--- src/rtl/counter_seq_ctrl_if.sv ---
// Control/status bundle between the CSR side, the sequencing controller and its counter.
// The slave modport is the controller; the master modport is the surrounding environment.
interface counter_seq_ctrl_if #(
    parameter int WIDTH    = 32,
    parameter int REPEAT_W = 8
);
    logic                start;
    logic                abort;
    logic                hold;
    logic [WIDTH-1:0]    terminal;
    logic [REPEAT_W-1:0] repeat_n;
    logic                auto_reload;
    logic [WIDTH-1:0]    cnt;
    logic                cnt_en;
    logic                cnt_clr;
    logic                busy;
    logic                tick;
    logic                done;
    logic                err;
    logic                irq;
    logic                irq_ack;
    logic [REPEAT_W-1:0] pass_cnt;

    modport slave (
        input  start, abort, hold, terminal, repeat_n, auto_reload, cnt, irq_ack,
        output cnt_en, cnt_clr, busy, tick, done, err, irq, pass_cnt
    );

    modport master (
        output start, abort, hold, terminal, repeat_n, auto_reload, cnt, irq_ack,
        input  cnt_en, cnt_clr, busy, tick, done, err, irq, pass_cnt
    );
endinterface

--- src/rtl/counter_seq_ctrl.sv ---
// Sequencing controller for one parametric counter: runs N passes of 0..terminal or
// free-runs with auto-reload, reporting per-pass tick, end-of-run done and a sticky irq.
module counter_seq_ctrl #(
    parameter int WIDTH    = 32,
    parameter int REPEAT_W = 8
) (
    input  logic                  clk,
    input  logic                  rst,
    counter_seq_ctrl_if.slave     bus
);

    localparam int PW = REPEAT_W + 1;
    localparam logic [REPEAT_W-1:0] REP_ONE  = REPEAT_W'(1);
    localparam logic [PW-1:0]       PASS_ONE = PW'(1);

    typedef enum logic [2:0] {
        ST_IDLE = 3'd0,
        ST_ARM  = 3'd1,
        ST_RUN  = 3'd2,
        ST_HOLD = 3'd3,
        ST_DONE = 3'd4
    } state_t;

    state_t              state_r;
    state_t              state_s;
    logic [WIDTH-1:0]    term_r;
    logic [REPEAT_W-1:0] rep_r;
    logic                ar_r;
    logic [REPEAT_W-1:0] pass_cnt_r;
    logic                irq_r;

    logic                accept_s;
    logic                cnt_en_s;
    logic                cnt_clr_s;
    logic                tick_s;
    logic                done_s;
    logic                err_s;
    logic                busy_s;
    logic [PW-1:0]       pass_next_s;
    logic                last_pass_s;

    // One bit wider than the pass counter so the end-of-run compare never wraps.
    assign pass_next_s = {1'b0, pass_cnt_r} + PASS_ONE;
    assign last_pass_s = !ar_r && (pass_next_s >= {1'b0, rep_r});

    // Next-state and output decode from registered state plus hold/abort/cnt.
    always_comb begin
        state_s   = state_r;
        accept_s  = 1'b0;
        cnt_en_s  = 1'b0;
        cnt_clr_s = 1'b0;
        tick_s    = 1'b0;
        done_s    = 1'b0;
        err_s     = 1'b0;
        case (state_r)
            ST_IDLE: begin
                if (bus.start) begin
                    if (bus.terminal != {WIDTH{1'b0}}) begin
                        accept_s = 1'b1;
                        state_s  = ST_ARM;
                    end else begin
                        err_s = 1'b1;
                    end
                end else begin
                    state_s = ST_IDLE;
                end
            end
            ST_ARM: begin
                cnt_clr_s = 1'b1;
                if (bus.abort) begin
                    state_s = ST_IDLE;
                end else begin
                    state_s = ST_RUN;
                end
            end
            ST_RUN: begin
                if (bus.abort) begin
                    cnt_clr_s = 1'b1;
                    state_s   = ST_IDLE;
                end else if (bus.hold) begin
                    state_s = ST_HOLD;
                end else begin
                    cnt_en_s = 1'b1;
                    if (bus.cnt == term_r) begin
                        cnt_clr_s = 1'b1;
                        tick_s    = 1'b1;
                        if (last_pass_s) begin
                            state_s = ST_DONE;
                        end else begin
                            state_s = ST_RUN;
                        end
                    end else begin
                        state_s = ST_RUN;
                    end
                end
            end
            ST_HOLD: begin
                // Releasing hold costs one frozen cycle; counting resumes from the held value.
                if (bus.abort) begin
                    cnt_clr_s = 1'b1;
                    state_s   = ST_IDLE;
                end else if (!bus.hold) begin
                    state_s = ST_RUN;
                end else begin
                    state_s = ST_HOLD;
                end
            end
            ST_DONE: begin
                done_s    = 1'b1;
                cnt_clr_s = 1'b1;
                state_s   = ST_IDLE;
            end
            default: begin
                state_s = ST_IDLE;
            end
        endcase
        busy_s = (state_r != ST_IDLE);
    end

    // State register.
    always_ff @(posedge clk or negedge rst) begin
        if (!rst) begin
            state_r <= ST_IDLE;
        end else begin
            state_r <= state_s;
        end
    end

    // Run configuration, captured only on an accepted start.
    always_ff @(posedge clk or negedge rst) begin
        if (!rst) begin
            term_r <= {WIDTH{1'b0}};
            rep_r  <= {REPEAT_W{1'b0}};
            ar_r   <= 1'b0;
        end else if (accept_s) begin
            term_r <= bus.terminal;
            rep_r  <= (bus.repeat_n == {REPEAT_W{1'b0}}) ? REP_ONE : bus.repeat_n;
            ar_r   <= bus.auto_reload;
        end else begin
            term_r <= term_r;
            rep_r  <= rep_r;
            ar_r   <= ar_r;
        end
    end

    // Completed-pass counter; wraps naturally in auto-reload runs.
    always_ff @(posedge clk or negedge rst) begin
        if (!rst) begin
            pass_cnt_r <= {REPEAT_W{1'b0}};
        end else if (accept_s) begin
            pass_cnt_r <= {REPEAT_W{1'b0}};
        end else if (tick_s) begin
            pass_cnt_r <= pass_cnt_r + REP_ONE;
        end else begin
            pass_cnt_r <= pass_cnt_r;
        end
    end

    // Sticky interrupt; a same-cycle done beats the acknowledge.
    always_ff @(posedge clk or negedge rst) begin
        if (!rst) begin
            irq_r <= 1'b0;
        end else if (done_s) begin
            irq_r <= 1'b1;
        end else if (bus.irq_ack) begin
            irq_r <= 1'b0;
        end else begin
            irq_r <= irq_r;
        end
    end

    assign bus.cnt_en   = cnt_en_s;
    assign bus.cnt_clr  = cnt_clr_s;
    assign bus.busy     = busy_s;
    assign bus.tick     = tick_s;
    assign bus.done     = done_s;
    assign bus.err      = err_s;
    assign bus.irq      = irq_r;
    assign bus.pass_cnt = pass_cnt_r;

endmodule

--- src/flat_wrapper.sv ---
// flat-port wrapper written by rule: the top's interface ports become plain ports
module counter_seq_ctrl_flat 
#(
    parameter int WIDTH    = 32,
    parameter int REPEAT_W = 8
)
  (clk, rst, bus_start, bus_abort, bus_hold, bus_terminal, bus_repeat_n, bus_auto_reload, bus_cnt, bus_irq_ack, bus_cnt_en, bus_cnt_clr, bus_busy, bus_tick, bus_done, bus_err, bus_irq, bus_pass_cnt);
  counter_seq_ctrl_if #(.WIDTH(WIDTH), .REPEAT_W(REPEAT_W)) bus_i ();
  input  logic clk;
  input  logic rst;
  input wire logic [$bits(bus_i.start)-1:0] bus_start;
  input wire logic [$bits(bus_i.abort)-1:0] bus_abort;
  input wire logic [$bits(bus_i.hold)-1:0] bus_hold;
  input wire logic [$bits(bus_i.terminal)-1:0] bus_terminal;
  input wire logic [$bits(bus_i.repeat_n)-1:0] bus_repeat_n;
  input wire logic [$bits(bus_i.auto_reload)-1:0] bus_auto_reload;
  input wire logic [$bits(bus_i.cnt)-1:0] bus_cnt;
  input wire logic [$bits(bus_i.irq_ack)-1:0] bus_irq_ack;
  output wire logic [$bits(bus_i.cnt_en)-1:0] bus_cnt_en;
  output wire logic [$bits(bus_i.cnt_clr)-1:0] bus_cnt_clr;
  output wire logic [$bits(bus_i.busy)-1:0] bus_busy;
  output wire logic [$bits(bus_i.tick)-1:0] bus_tick;
  output wire logic [$bits(bus_i.done)-1:0] bus_done;
  output wire logic [$bits(bus_i.err)-1:0] bus_err;
  output wire logic [$bits(bus_i.irq)-1:0] bus_irq;
  output wire logic [$bits(bus_i.pass_cnt)-1:0] bus_pass_cnt;
  assign bus_i.start = bus_start;
  assign bus_i.abort = bus_abort;
  assign bus_i.hold = bus_hold;
  assign bus_i.terminal = bus_terminal;
  assign bus_i.repeat_n = bus_repeat_n;
  assign bus_i.auto_reload = bus_auto_reload;
  assign bus_i.cnt = bus_cnt;
  assign bus_i.irq_ack = bus_irq_ack;
  assign bus_cnt_en = bus_i.cnt_en;
  assign bus_cnt_clr = bus_i.cnt_clr;
  assign bus_busy = bus_i.busy;
  assign bus_tick = bus_i.tick;
  assign bus_done = bus_i.done;
  assign bus_err = bus_i.err;
  assign bus_irq = bus_i.irq;
  assign bus_pass_cnt = bus_i.pass_cnt;
  counter_seq_ctrl #(.WIDTH(WIDTH), .REPEAT_W(REPEAT_W)) u_core (.clk(clk), .rst(rst), .bus(bus_i));
endmodule
--- config.mk ---
export PLATFORM = ihp-sg13g2
export DESIGN_NAME = counter_seq_ctrl_flat
export DESIGN_NICKNAME = d
export VERILOG_FILES = /design/src/rtl/counter_seq_ctrl_if.sv /design/src/rtl/counter_seq_ctrl.sv /design/src/flat_wrapper.sv
export SDC_FILE = /design/constraint.sdc
export NUM_CORES = 1
export LEC_CHECK = 0
export BUFFER_PORTS_ARGS = -buffer_cell sg13g2_buf_2
export CAP_MARGIN = 20
export CORE_UTILIZATION = 54
export CTS_BUF_LIST = sg13g2_buf_2
export DETAILED_ROUTE_END_ITERATION = 8
export GPL_ROUTABILITY_DRIVEN = 0
export GPL_TIMING_DRIVEN = 0
export PLACE_DENSITY_LB_ADDON = 0.3
export SYNTH_ARGS = -nofsm -noshare
export SYNTH_HDL_FRONTEND = slang
export SYNTH_SLANG_ARGS = --single-unit
export TNS_END_PERCENT = 10
--- constraint.sdc ---
create_clock -name clk -period 2.13 [get_ports clk]
set_clock_uncertainty 0.15 [all_clocks]
set_input_delay 0.3195 -clock clk [delete_from_list [all_inputs] [get_ports clk]]
set_output_delay 0.3195 -clock clk [all_outputs]
set_load 0.1 [all_outputs]
==> run summary, run 1 <==
post-synthesis mux area share: 13.9%
# fillers: 420
hold crit path type: in2reg
TAP cells: 0
Core Region: 9250 um2
FF-to-FF path depth: 14
peak supply drop: 4350 uV
RSZ-0062 raised after global routing: true
f_max: 0.477 GHz
Setup TNS Final: 0 ps
via-per-instance ratio: 6.12
most frequent cell after synthesis: dfrbpq_1
Die Area: 17,800 um2
total CTS buffers: 9
Antenna Nets Post-Route: 0
fin crit period: 2100 ps
via count: 2,514
Synth top cells by count: 53 x dfrbpq_1, 39 x mux2_1, 30 x xnor2_1
Tot Pwr: 2.49 mW
Post-Syn Area: 5220 um2
Top Ports: 94
CP max stage cell: dfrbpq_1
multi-input logic area: 2460 um2
Simple-Gate Fraction of Synth Area: 17.3%
NumNets Final: 489
Bufs and invs on worst path: 3
clock slew at reported path FFs: 80 ps
Tightest Pin Transition: 331 ps
slew margin rel.: 86.8%
Worst Setup End Kind: primary output
PD cells: 385 nW/um2
CTS tree: built
warnings from Yosys: 1
Max clock buf depth: 2
Worst Setup EP: bus_cnt_clr
R2R setup slack: 110 ps
Die Wd: 133 um
vias in the first global route: 2,574
period utilisation layout: 98.4%
worst-path cell chain: xnor2_1 > nand4_1 > nor4_2 > buf_1 > nand3_1 > buf_4 > nor4_2 > or2_1 > buf_8
worst path required time: 1660 ps
largest net degree at the start of global routing: 9
Compound-Gate Fraction of Synth Area: 6.43%
r2r endpoint: u_core.bus.pass_cnt[7]$_DFFE_PN0P_
leakage power: 217 nW
number of diodes: 0
Final Hold Slack: 67.4 ps
Synth Area per Inst: 18.8 um2
top cells by area, synth: dfrbpq_1 50%, mux2_1 14%, xnor2_1 8.3%
wire per inst: 28.5 um
clk sinks: 53
Design Area, Final: 6460 um2
Critical Path Stages: 9
Setup CP Type: reg2out
first-pass GRT wire length: 17,500 um
IO Port Bufs: 93
initial antenna violation count: 0
non-filler instance count after layout: 411
Initial Util: 56.4%
Reg-to-Reg Start: u_core.term_r[28]$_DFFE_PN0P_
DRC: 0
Seq cells post-synth: 53
HP Start: bus_repeat_n[4]
DP HPWL: 9620 um
DRT Wirelength: 11,700 um
Synth area leader: dfrbpq_1
largest family of logic cells by synthesized area: simple AND/OR/NAND/NOR gates
CP arrival: 1630 ps
FF+latch area: 2600 um2
top_reg_cell synth: dfrbpq_1
Post-Syn Nets: 356
worst-path fanout max: 3
sequential area share after synthesis: 49.8%
max-fanout violation count: 0
row cnt: 25
status: completed
placed cell count: 388
Final Max Slew Viols: 0
placed cell area: 6190 um2
final hold vios: 0
Slowest Stage Delay on Critical Path: 240 ps
fraction of layout cells with a size suffix above 1: 30.9%
Yosys cell types: 29
worst skew pair latency: 260 ps
CP Launch Point: u_core.term_r[28]$_DFFE_PN0P_
initial drt markers: 238
1st-pass router iterations: 4
Post-Synthesis Cells: 277
total global routing overflow: 0
share of the synthesized area in the top cell type: 49.8%
synthesis-to-finish area growth: 23.9%
H-tree lvl count: 3
Startpoint Class: flop
Root Buffer: buf_2
XOR/XNOR Fraction of Synth Area: 9.18%
final setup violation count: 0
die height: 133 um
cell mode on critical path: nor4_2
Crit path max-delay family: simple AND/OR/NAND/NOR gates
Tot GR Track Use: 9.06%
MaxCap Viol Count: 0
==> flip-flops by register name, summed over array words and instances, names as in the netlist <==
signal,cells
u_core.ar_r,1
u_core.state_r,3
u_core.bus.irq,1
u_core.term_r,32
u_core.rep_r,8
u_core.bus.pass_cnt,8
==> power by group <==
| group | internal (mW) | switching, mW | total (mW) |
|---|---|---|---|
| logic | 0.280 | 0.211 | 0.491 |
| clock network | 0.0885 | 0.202 | 0.291 |
| registers | 1.60 | 0.106 | 1.71 |
| total | 1.97 | 0.519 | 2.49 |
==> placed cells by master, fill, tap and decap left out <==
master / instances
buf_8: 3
dfrbpq_2: 2
dlygate4sd3_1: 1
buf_1: 25
nand4_1: 15
nand3b_1: 1
nor4_1: 12
and4_2: 1
or3_2: 3
a21o_1: 1
nand2_1: 9
nand3_1: 6
o21ai_1: 19
nand2b_1: 4
buf_2: 106
xor2_1: 3
mux2_1: 39
nor2_1: 13
nor3_1: 11
a21oi_1: 15
dfrbpq_1: 51
nor3_2: 1
or3_1: 2
inv_1: 17
nor4_2: 3
nor2b_1: 4
inv_2: 1
or2_1: 2
buf_4: 5
xnor2_1: 30
and2_1: 3
mux2_2: 1
a21oi_2: 1
or4_1: 1
==> worst min path at each step <==
stage,endpoint,slack [ps],cells past startpoint
final,u_core.rep_r[4]$_DFFE_PN0P_,70,3
after global routing,u_core.rep_r[4]$_DFFE_PN0P_,30,3
after CTS,u_core.bus.irq$_DFFE_PN0P_,20,2
after detailed placement,u_core.bus.irq$_DFFE_PN0P_,130,2
after global placement,u_core.bus.irq$_DFFE_PN0P_,130,2
after floorplan,u_core.rep_r[0]$_DFFE_PN0P_,120,2
==> worst min-delay path: cells and delay by family <==
family	cells	cell delay (ps)
buffers and inverters	1	60
AO/OA/AOI/OAI	1	40
AND/OR/NAND/NOR	1	30
==> through the flow <==
step	setup WS, ps	utilization, %
floorplan	74.9	-
global placement	-42.4	65.5
detailed placement	-206	66.9
CTS	3.39	69.3
global route	-125	69.9
finish	33.1	69.9
==> cell type report <==
class / count / share of cell area, %
inverters: 15 / 1.29
multi-input cells: 200 / 38.1
repair buffers: 122 / 17.4
flip-flops and latches: 53 / 40.2
clock buffers: 9 / 1.26
plain buffers: 9 / 1.46
clock inverters: 3 / 0.253
==> per-layer routing <==
metal	track usage, %	part of all wire, %	wire [um]
Metal2	24.2	55	6480
Metal3	13.2	40	4680
Metal4	0.265	4.7	553
Metal5	0	0.034	4
==> kinds of logic after synthesis <==
group / count (synthesis)
buffers and inverters: 24
and+or+nand+nor: 91
xor gates and xnor gates: 33
muxes: 40
AOI/OAI and AO/OA: 36
DFF: 53
==> repair_timing <==
action | in CTS | in global routing
pin swaps | 4 | 6
hold buffers | 0 | 1
hold endpoints to repair | 0 | 1
setup endpoints to repair | 2 | 6
resized for setup | 6 | 8
setup buffers | 12 | 1
Note: power is estimated with default switching activity, not from simulation.
==> inputs of run 2 (changes only) <==
ABC_AREA = 1   (was default)
==> run 2 against run 1 <==
Wire length fell by 2.8%. Synthesized cell count rose by 6.1%. Sequential share of layout area up 0.23 points. Global-route usage fell by 0.089 points. First-iteration DRC count decreased by 36%. Non-clock buffer count shrank 1. Cell count rose by 4.4%. Critical path depth unchanged. Utilization fell by 0.11 points. Maximum frequency up 2.9%.
==> run summary, run 2 <==
slew margin rel.: 89.1% (+2.3 points)
Post-Syn Area: 5150 um2 (-1.2%)
CTS tree: built
fin crit period: 2040 ps (-60.0 ps)
worst-path fanout max: 3 (unchanged)
period utilisation layout: 95.6% (-2.8 points)
R2R setup slack: 110 ps (about the same)
number of diodes: 0 (unchanged)
Root Buffer: buf_2
wire per inst: 26.6 um (-6.8%)
hold crit path type: in2reg
Synth top cells by count: 53 x dfrbpq_1, 30 x mux2_1, 27 x nand2_1
via-per-instance ratio: 5.78 (-5.6%)
Setup CP Type: reg2out
final setup violation count: 0 (unchanged)
fraction of layout cells with a size suffix above 1: 30.5% (-0.36 points)
PD cells: 444 nW/um2 (+15%)
vias in the first global route: 2,637 (+2.4%)
Yosys cell types: 24 (-17%)
Finished Core Util: 69.8% (-0.11 points)
first-pass GRT wire length: 17,200 um (-1.6%)
Startpoint Class: flop
commonest non-fill, non-tap cell in the layout: buf_2
most frequent cell after synthesis: dfrbpq_1
row cnt: 25 (unchanged)
total global routing overflow: 0 (unchanged)
Design Area, Final: 6420 um2 (-0.65%)
CP Launch Point: u_core.term_r[17]$_DFFE_PN0P_
top_reg_cell synth: dfrbpq_1
leakage power: 216 nW (-0.54%)
IO Port Bufs: 93 (unchanged)
# fillers: 424 (+0.95%)
Tot GR Track Use: 8.97% (-0.089 points)
fin worst setup slack: 93.1 ps (+60.0 ps)
f_max: 0.491 GHz (+2.9%)
sequential area share after synthesis: 50.4% (+0.60 points)
largest reg by FF count: u_core.term_r
Max clock buf depth: 2 (unchanged)
HP Start: bus_repeat_n[4]
H-tree lvl count: 3 (unchanged)
synthesis-to-finish area growth: 24.6%
warnings from Yosys: 1 (unchanged)
share of the synthesized area in the top cell type: 50.4% (+0.60 points)
worst path required time: 1660 ps (about the same)
worst-path cell chain: xor2_1 > nor4_1 > nand4_1 > buf_1 > nor2_2 > nand2_2 > buf_8 > inv_4 > buf_16
Initial Util: 56.0% (-0.39 points)
Antenna Nets Post-Route: 0 (unchanged)
TAP cells: 0 (unchanged)
max-fanout violation count: 0 (unchanged)
CP max stage cell: nor4_1
most frequent cells in the layout: 105 x buf_2, 52 x dfrbpq_1, 30 x mux2_1
Core Region: 9210 um2 (-0.49%)
Post-Synthesis Cells: 294 (+6.1%)
die height: 133 um (-0.44%)
Final Max Slew Viols: 0 (unchanged)
r2r endpoint: u_core.state_r[1]$_DFFE_PN0P_
clk sinks: 53 (unchanged)
max reg flops: 32 (unchanged)
non-filler instance count after layout: 429 (+4.4%)
DRC: 0 (unchanged)
Synth Area per Inst: 17.5 um2 (-6.9%)
Slowest Stage Delay on Critical Path: 250 ps (about the same)
Top Ports: 94 (unchanged)
peak supply drop: 9850 uV (+130%)
worst skew pair latency: 280 ps (+20 ps)
status: completed
Post-Syn Nets: 373 (+4.8%)
largest net degree at the start of global routing: 9 (unchanged)
initial antenna violation count: 0 (unchanged)
DP HPWL: 9110 um (-5.4%)
final hold vios: 0 (unchanged)
Worst Setup End Kind: primary output
FF-to-FF path depth: 17 (+3)
Place WS: -153 ps (+52.8 ps)
top cells by area, synth: dfrbpq_1 50%, mux2_1 11%, xnor2_1 5.1%
placed cell count: 403 (+3.9%)
# hold bufs at CTS: 0 (unchanged)
Seq cells post-synth: 53 (unchanged)
Tightest Pin Transition: 275 ps (-56.7 ps)
Worst Setup EP: bus_tick
MaxCap Viol Count: 0 (unchanged)
total CTS buffers: 9 (unchanged)
Synth area leader: dfrbpq_1
1st-pass router iterations: 4 (unchanged)
initial drt markers: 153 (-36%)
via count: 2,478 (-1.4%)
DRT Wirelength: 11,400 um (-2.8%)
Die Area: 17,600 um2 (-0.88%)
Die Wd: 133 um (-0.44%)
placed cell area: 6120 um2 (-1.2%)
CP arrival: 1570 ps (-60 ps)
clock slew at reported path FFs: 80 ps (about the same)
Final Hold Slack: 64.2 ps (-3.11 ps)
Reg-to-Reg Start: u_core.term_r[17]$_DFFE_PN0P_
NumNets Final: 507 (+3.7%)
==> run 2: cell types whose count changed after synthesis, moves of 8 or more <==
cell / before / now
o21ai_1: 19 / 11
mux2_1: 39 / 30
xnor2_1: 30 / 18
nand4_1: 15 / 7
nand3_1: 6 / 15
nor2_1: 13 / 25
nand2b_1: 4 / 13
nand2_1: 9 / 27
xor2_1: 3 / 15
==> run 2: per-stage QoR <==
step	TNS, ps	power [mW]
floorplan	0	2.35
global placement	0	2.52
detailed placement	-218	2.56
CTS	-21.5	2.84
global route	-53.5	2.97
finish	0	2.85
==> run 2: routing by layer <==
metal,track usage (%),wire length (um),vias up
Metal5,0,0,-
Metal4,0,402,0
Metal3,14.1,5070,59
Metal2,22.9,5930,1124
Metal1,-,-,1295
==> run 2: cell families after synthesis <==
group           after synthesis  synth area share (%)
simple gates                125                  21.5
flops                        53                  50.4
xor+xnor                     33                  9.29
mux                          30                  10.6
buf+inv                      29                  3.91
compound gates               24                  4.33
==> run 2: worst min-delay path by stage <==
stage | end | slack, ps | cells after the start
floorplan | u_core.rep_r[1]$_DFFE_PN0P_ | 130 | 2
global placement | u_core.bus.irq$_DFFE_PN0P_ | 140 | 2
detailed placement | u_core.bus.irq$_DFFE_PN0P_ | 140 | 2
CTS | u_core.rep_r[6]$_DFFE_PN0P_ | 60 | 3
global route | u_core.rep_r[2]$_DFFE_PN0P_ | 40 | 3
finish | u_core.rep_r[4]$_DFFE_PN0P_ | 60 | 3
==> run 2: where the power goes <==
| part | internal, mW | switching [mW] |
|---|---|---|
| clock | 0.0886 | 0.209 |
| sequential | 1.71 | 0.129 |
| combinational | 0.355 | 0.365 |
| total | 2.15 | 0.702 |
==> run 2: worst max-delay path: cells and delay by family (launching register included) <==
family	cells	cell delay [ps]
xor+xnor	1	100
simple gates	4	660
flops	1	210
buf+inv	4	340
==> run 2: area by class of cell <==
class                      count  area, um2  share of cell area (%)
buffer                         6       65.3                    1.02
sequential                    53       2600                    40.5
clock buffer                   9       81.6                    1.27
inverter                      22        127                    1.98
clock inverter                 3       16.3                   0.254
timing repair buffer         124       1140                    17.8
multi-input combinational    212       2390                    37.2
==> run 2: what timing repair did <==
item                                    4_1_cts  5_1_grt
endpoints found under the setup margin        1        4
gates resized for setup                      11        8
gates cloned                                  0        0
pin swaps                                     6        6
setup buffers                                17        6
==> inputs of run 3 (changes only) <==
==> constraint.sdc (replaced) <==
create_clock -name clk -period 2.13 [get_ports clk]
set_clock_uncertainty 0.15 [all_clocks]
set_input_delay 0.1065 -clock clk [delete_from_list [all_inputs] [get_ports clk]]
set_output_delay 0.1065 -clock clk [all_outputs]
set_load 0.1 [all_outputs]
==> run 3 against run 2 <==
Die area did not move. Utilization rose by 6.2 points. Critical path depth rose by 1. Global-route usage rose by 0.44 points. Setup slack improved by 78 ps. Via count rose by 4.8%. Sequential share of layout area fell by 3.3 points. Total power rose by 1.8%. Cell count rose by 7.5%. Worst hold slack improved by 30 ps. Register-to-register slack improved by 280 ps. Maximum frequency rose by 4.0%. Critical endpoint unchanged. Largest cell class unchanged.
==> run summary, run 3 (synthesis results as in run 2) <==
clk sinks: 53 (unchanged)
row cnt: 25 (unchanged)
via-per-instance ratio: 5.63 (-2.5%)
Final Max Slew Viols: 0 (unchanged)
total global routing overflow: 0 (unchanged)
R2R setup slack: 390 ps (+280 ps)
Tot GR Track Use: 9.42% (+0.44 points)
total CTS buffers: 9 (unchanged)
CP arrival: 1700 ps (+130 ps)
commonest non-fill, non-tap cell in the layout: buf_2
Die Wd: 133 um (unchanged)
FF-to-FF path depth: 9 (-8)
largest reg by FF count: u_core.term_r
Core Region: 9210 um2 (unchanged)
final setup violation count: 0 (unchanged)
r2r endpoint: u_core.term_r[14]$_DFFE_PN0P_
worst skew pair latency: 260 ps (-20 ps)
worst path required time: 1870 ps (+210 ps)
Top Ports: 94 (unchanged)
peak supply drop: 2420 uV (-75%)
MaxCap Viol Count: 0 (unchanged)
Reg-to-Reg Start: u_core.state_r[2]$_DFFE_PN0P_
status: completed
most frequent cells in the layout: 107 x buf_2, 53 x dfrbpq_1, 46 x dlygate4sd3_1
final hold vios: 0 (unchanged)
max-fanout violation count: 0 (unchanged)
period utilisation layout: 92.0% (-3.7 points)
CP Launch Point: u_core.term_r[27]$_DFFE_PN0P_
Startpoint Class: flop
PD cells: 415 nW/um2 (-6.5%)
DRC: 0 (unchanged)
slew margin rel.: 89.3% (+0.21 points)
fin crit period: 1960 ps (-78.1 ps)
Root Buffer: buf_2
DRT Wirelength: 12,000 um (+5.2%)
synthesis-to-finish area growth: 35.7%
hold crit path type: in2reg
f_max: 0.511 GHz (+4.0%)
DP HPWL: 9150 um (+0.46%)
RSZ-0062 raised after global routing: true
via count: 2,597 (+4.8%)
Final Hold Slack: 94.6 ps (+30.4 ps)
number of diodes: 0 (unchanged)
IO Port Bufs: 93 (unchanged)
placed cell area: 6110 um2 (about the same)
Initial Util: 56.0% (unchanged)
worst-path fanout max: 8 (+5)
Setup CP Type: reg2out
initial antenna violation count: 0 (unchanged)
wire per inst: 26.0 um (-2.1%)
Design Area, Final: 7000 um2 (+8.9%)
die height: 133 um (unchanged)
TAP cells: 0 (unchanged)
Setup TNS Final: 0 ps (unchanged)
largest net degree at the start of global routing: 9 (unchanged)
Worst Setup EP: bus_tick
Tot Pwr: 2.91 mW (+1.8%)
Tightest Pin Transition: 269 ps (-5.33 ps)
Antenna Nets Post-Route: 0 (unchanged)
Worst Setup End Kind: primary output
CTS tree: built
NumNets Final: 539 (+6.3%)
Max clock buf depth: 2 (unchanged)
vias in the first global route: 2,797 (+6.1%)
first-pass GRT wire length: 18,300 um (+6.5%)
max reg flops: 32 (unchanged)
initial drt markers: 124 (-19%)
1st-pass router iterations: 4 (unchanged)
H-tree lvl count: 3 (unchanged)
fraction of layout cells with a size suffix above 1: 27.1% (-3.4 points)
clock slew at reported path FFs: 70 ps (about the same)
Die Area: 17,600 um2 (unchanged)
leakage power: 194 nW (-10%)
run 3: worst max-delay path, stage by stage, from the launching register on:
cell	delay (ps)
dfrbpq_1	220
xnor2_1	100
nand4_1	210
nor2_1	90
nand4_1	190
nor2_2	130
nand2_1	90
buf_4	100
buf_2	110
inv_1	80
buf_8	120
run 3: cell type report:
| cell class | count | area, um2 |
|---|---|---|
| buffer | 7 | 79.8 |
| clock buffer | 9 | 81.6 |
| clock inverter | 3 | 16.3 |
| fill | 390 | 2210 |
| inverter | 22 | 122 |
| multi-input combinational | 212 | 2370 |
| sequential | 53 | 2600 |
| timing repair buffer | 155 | 1730 |
run 3: routing by layer:
metal   track usage (%)  wire, um  part of all wire (%)  up-vias
Metal2             23.8      6250                    52     1178
Metal3             14.4      5210                    43       60
Metal5                0         0                     0        -
Metal4            0.747       525                   4.4        0
Metal1                -         -                     -     1359
run 3: where the power goes:
| part | total, mW | switching, mW | internal [mW] |
|---|---|---|---|
| clock network | 0.292 | 0.203 | 0.0885 |
| registers | 1.84 | 0.131 | 1.71 |
| logic | 0.776 | 0.382 | 0.394 |
| total | 2.91 | 0.716 | 2.19 |
run 3: through the flow:
step	cells	utilization [%]	worst slack, ps
global route	461	76.0	-10.0
floorplan	294	-	93.5
detailed placement	403	66.4	249
global placement	387	65.1	410
CTS	461	75.8	56.5
finish	461	76.0	171
run 3: worst min-delay path by stage:
stage / startpoint / end / depth (start not counted)
after CTS: bus_cnt[4] / u_core.state_r[2]$_DFFE_PN0P_ / 6
after floorplan: rst / u_core.ar_r$_DFFE_PN0P_ / 0
after global routing: bus_cnt[4] / u_core.state_r[2]$_DFFE_PN0P_ / 6
final: bus_cnt[4] / u_core.state_r[2]$_DFFE_PN0P_ / 6
after global placement: bus_repeat_n[4] / u_core.rep_r[4]$_DFFE_PN0P_ / 3
after detailed placement: bus_repeat_n[6] / u_core.rep_r[6]$_DFFE_PN0P_ / 3
run 3: repair_timing:
| item | 4_1_cts | 5_1_grt |
|---|---|---|
| resized for setup | 2 | 4 |
| pin swaps | 1 | 4 |
| setup buffers | 0 | 0 |
| hold buffers | 46 | 0 |
| endpoints found under the setup margin | 1 | 8 |
| hold endpoints to repair | 45 | 0 |
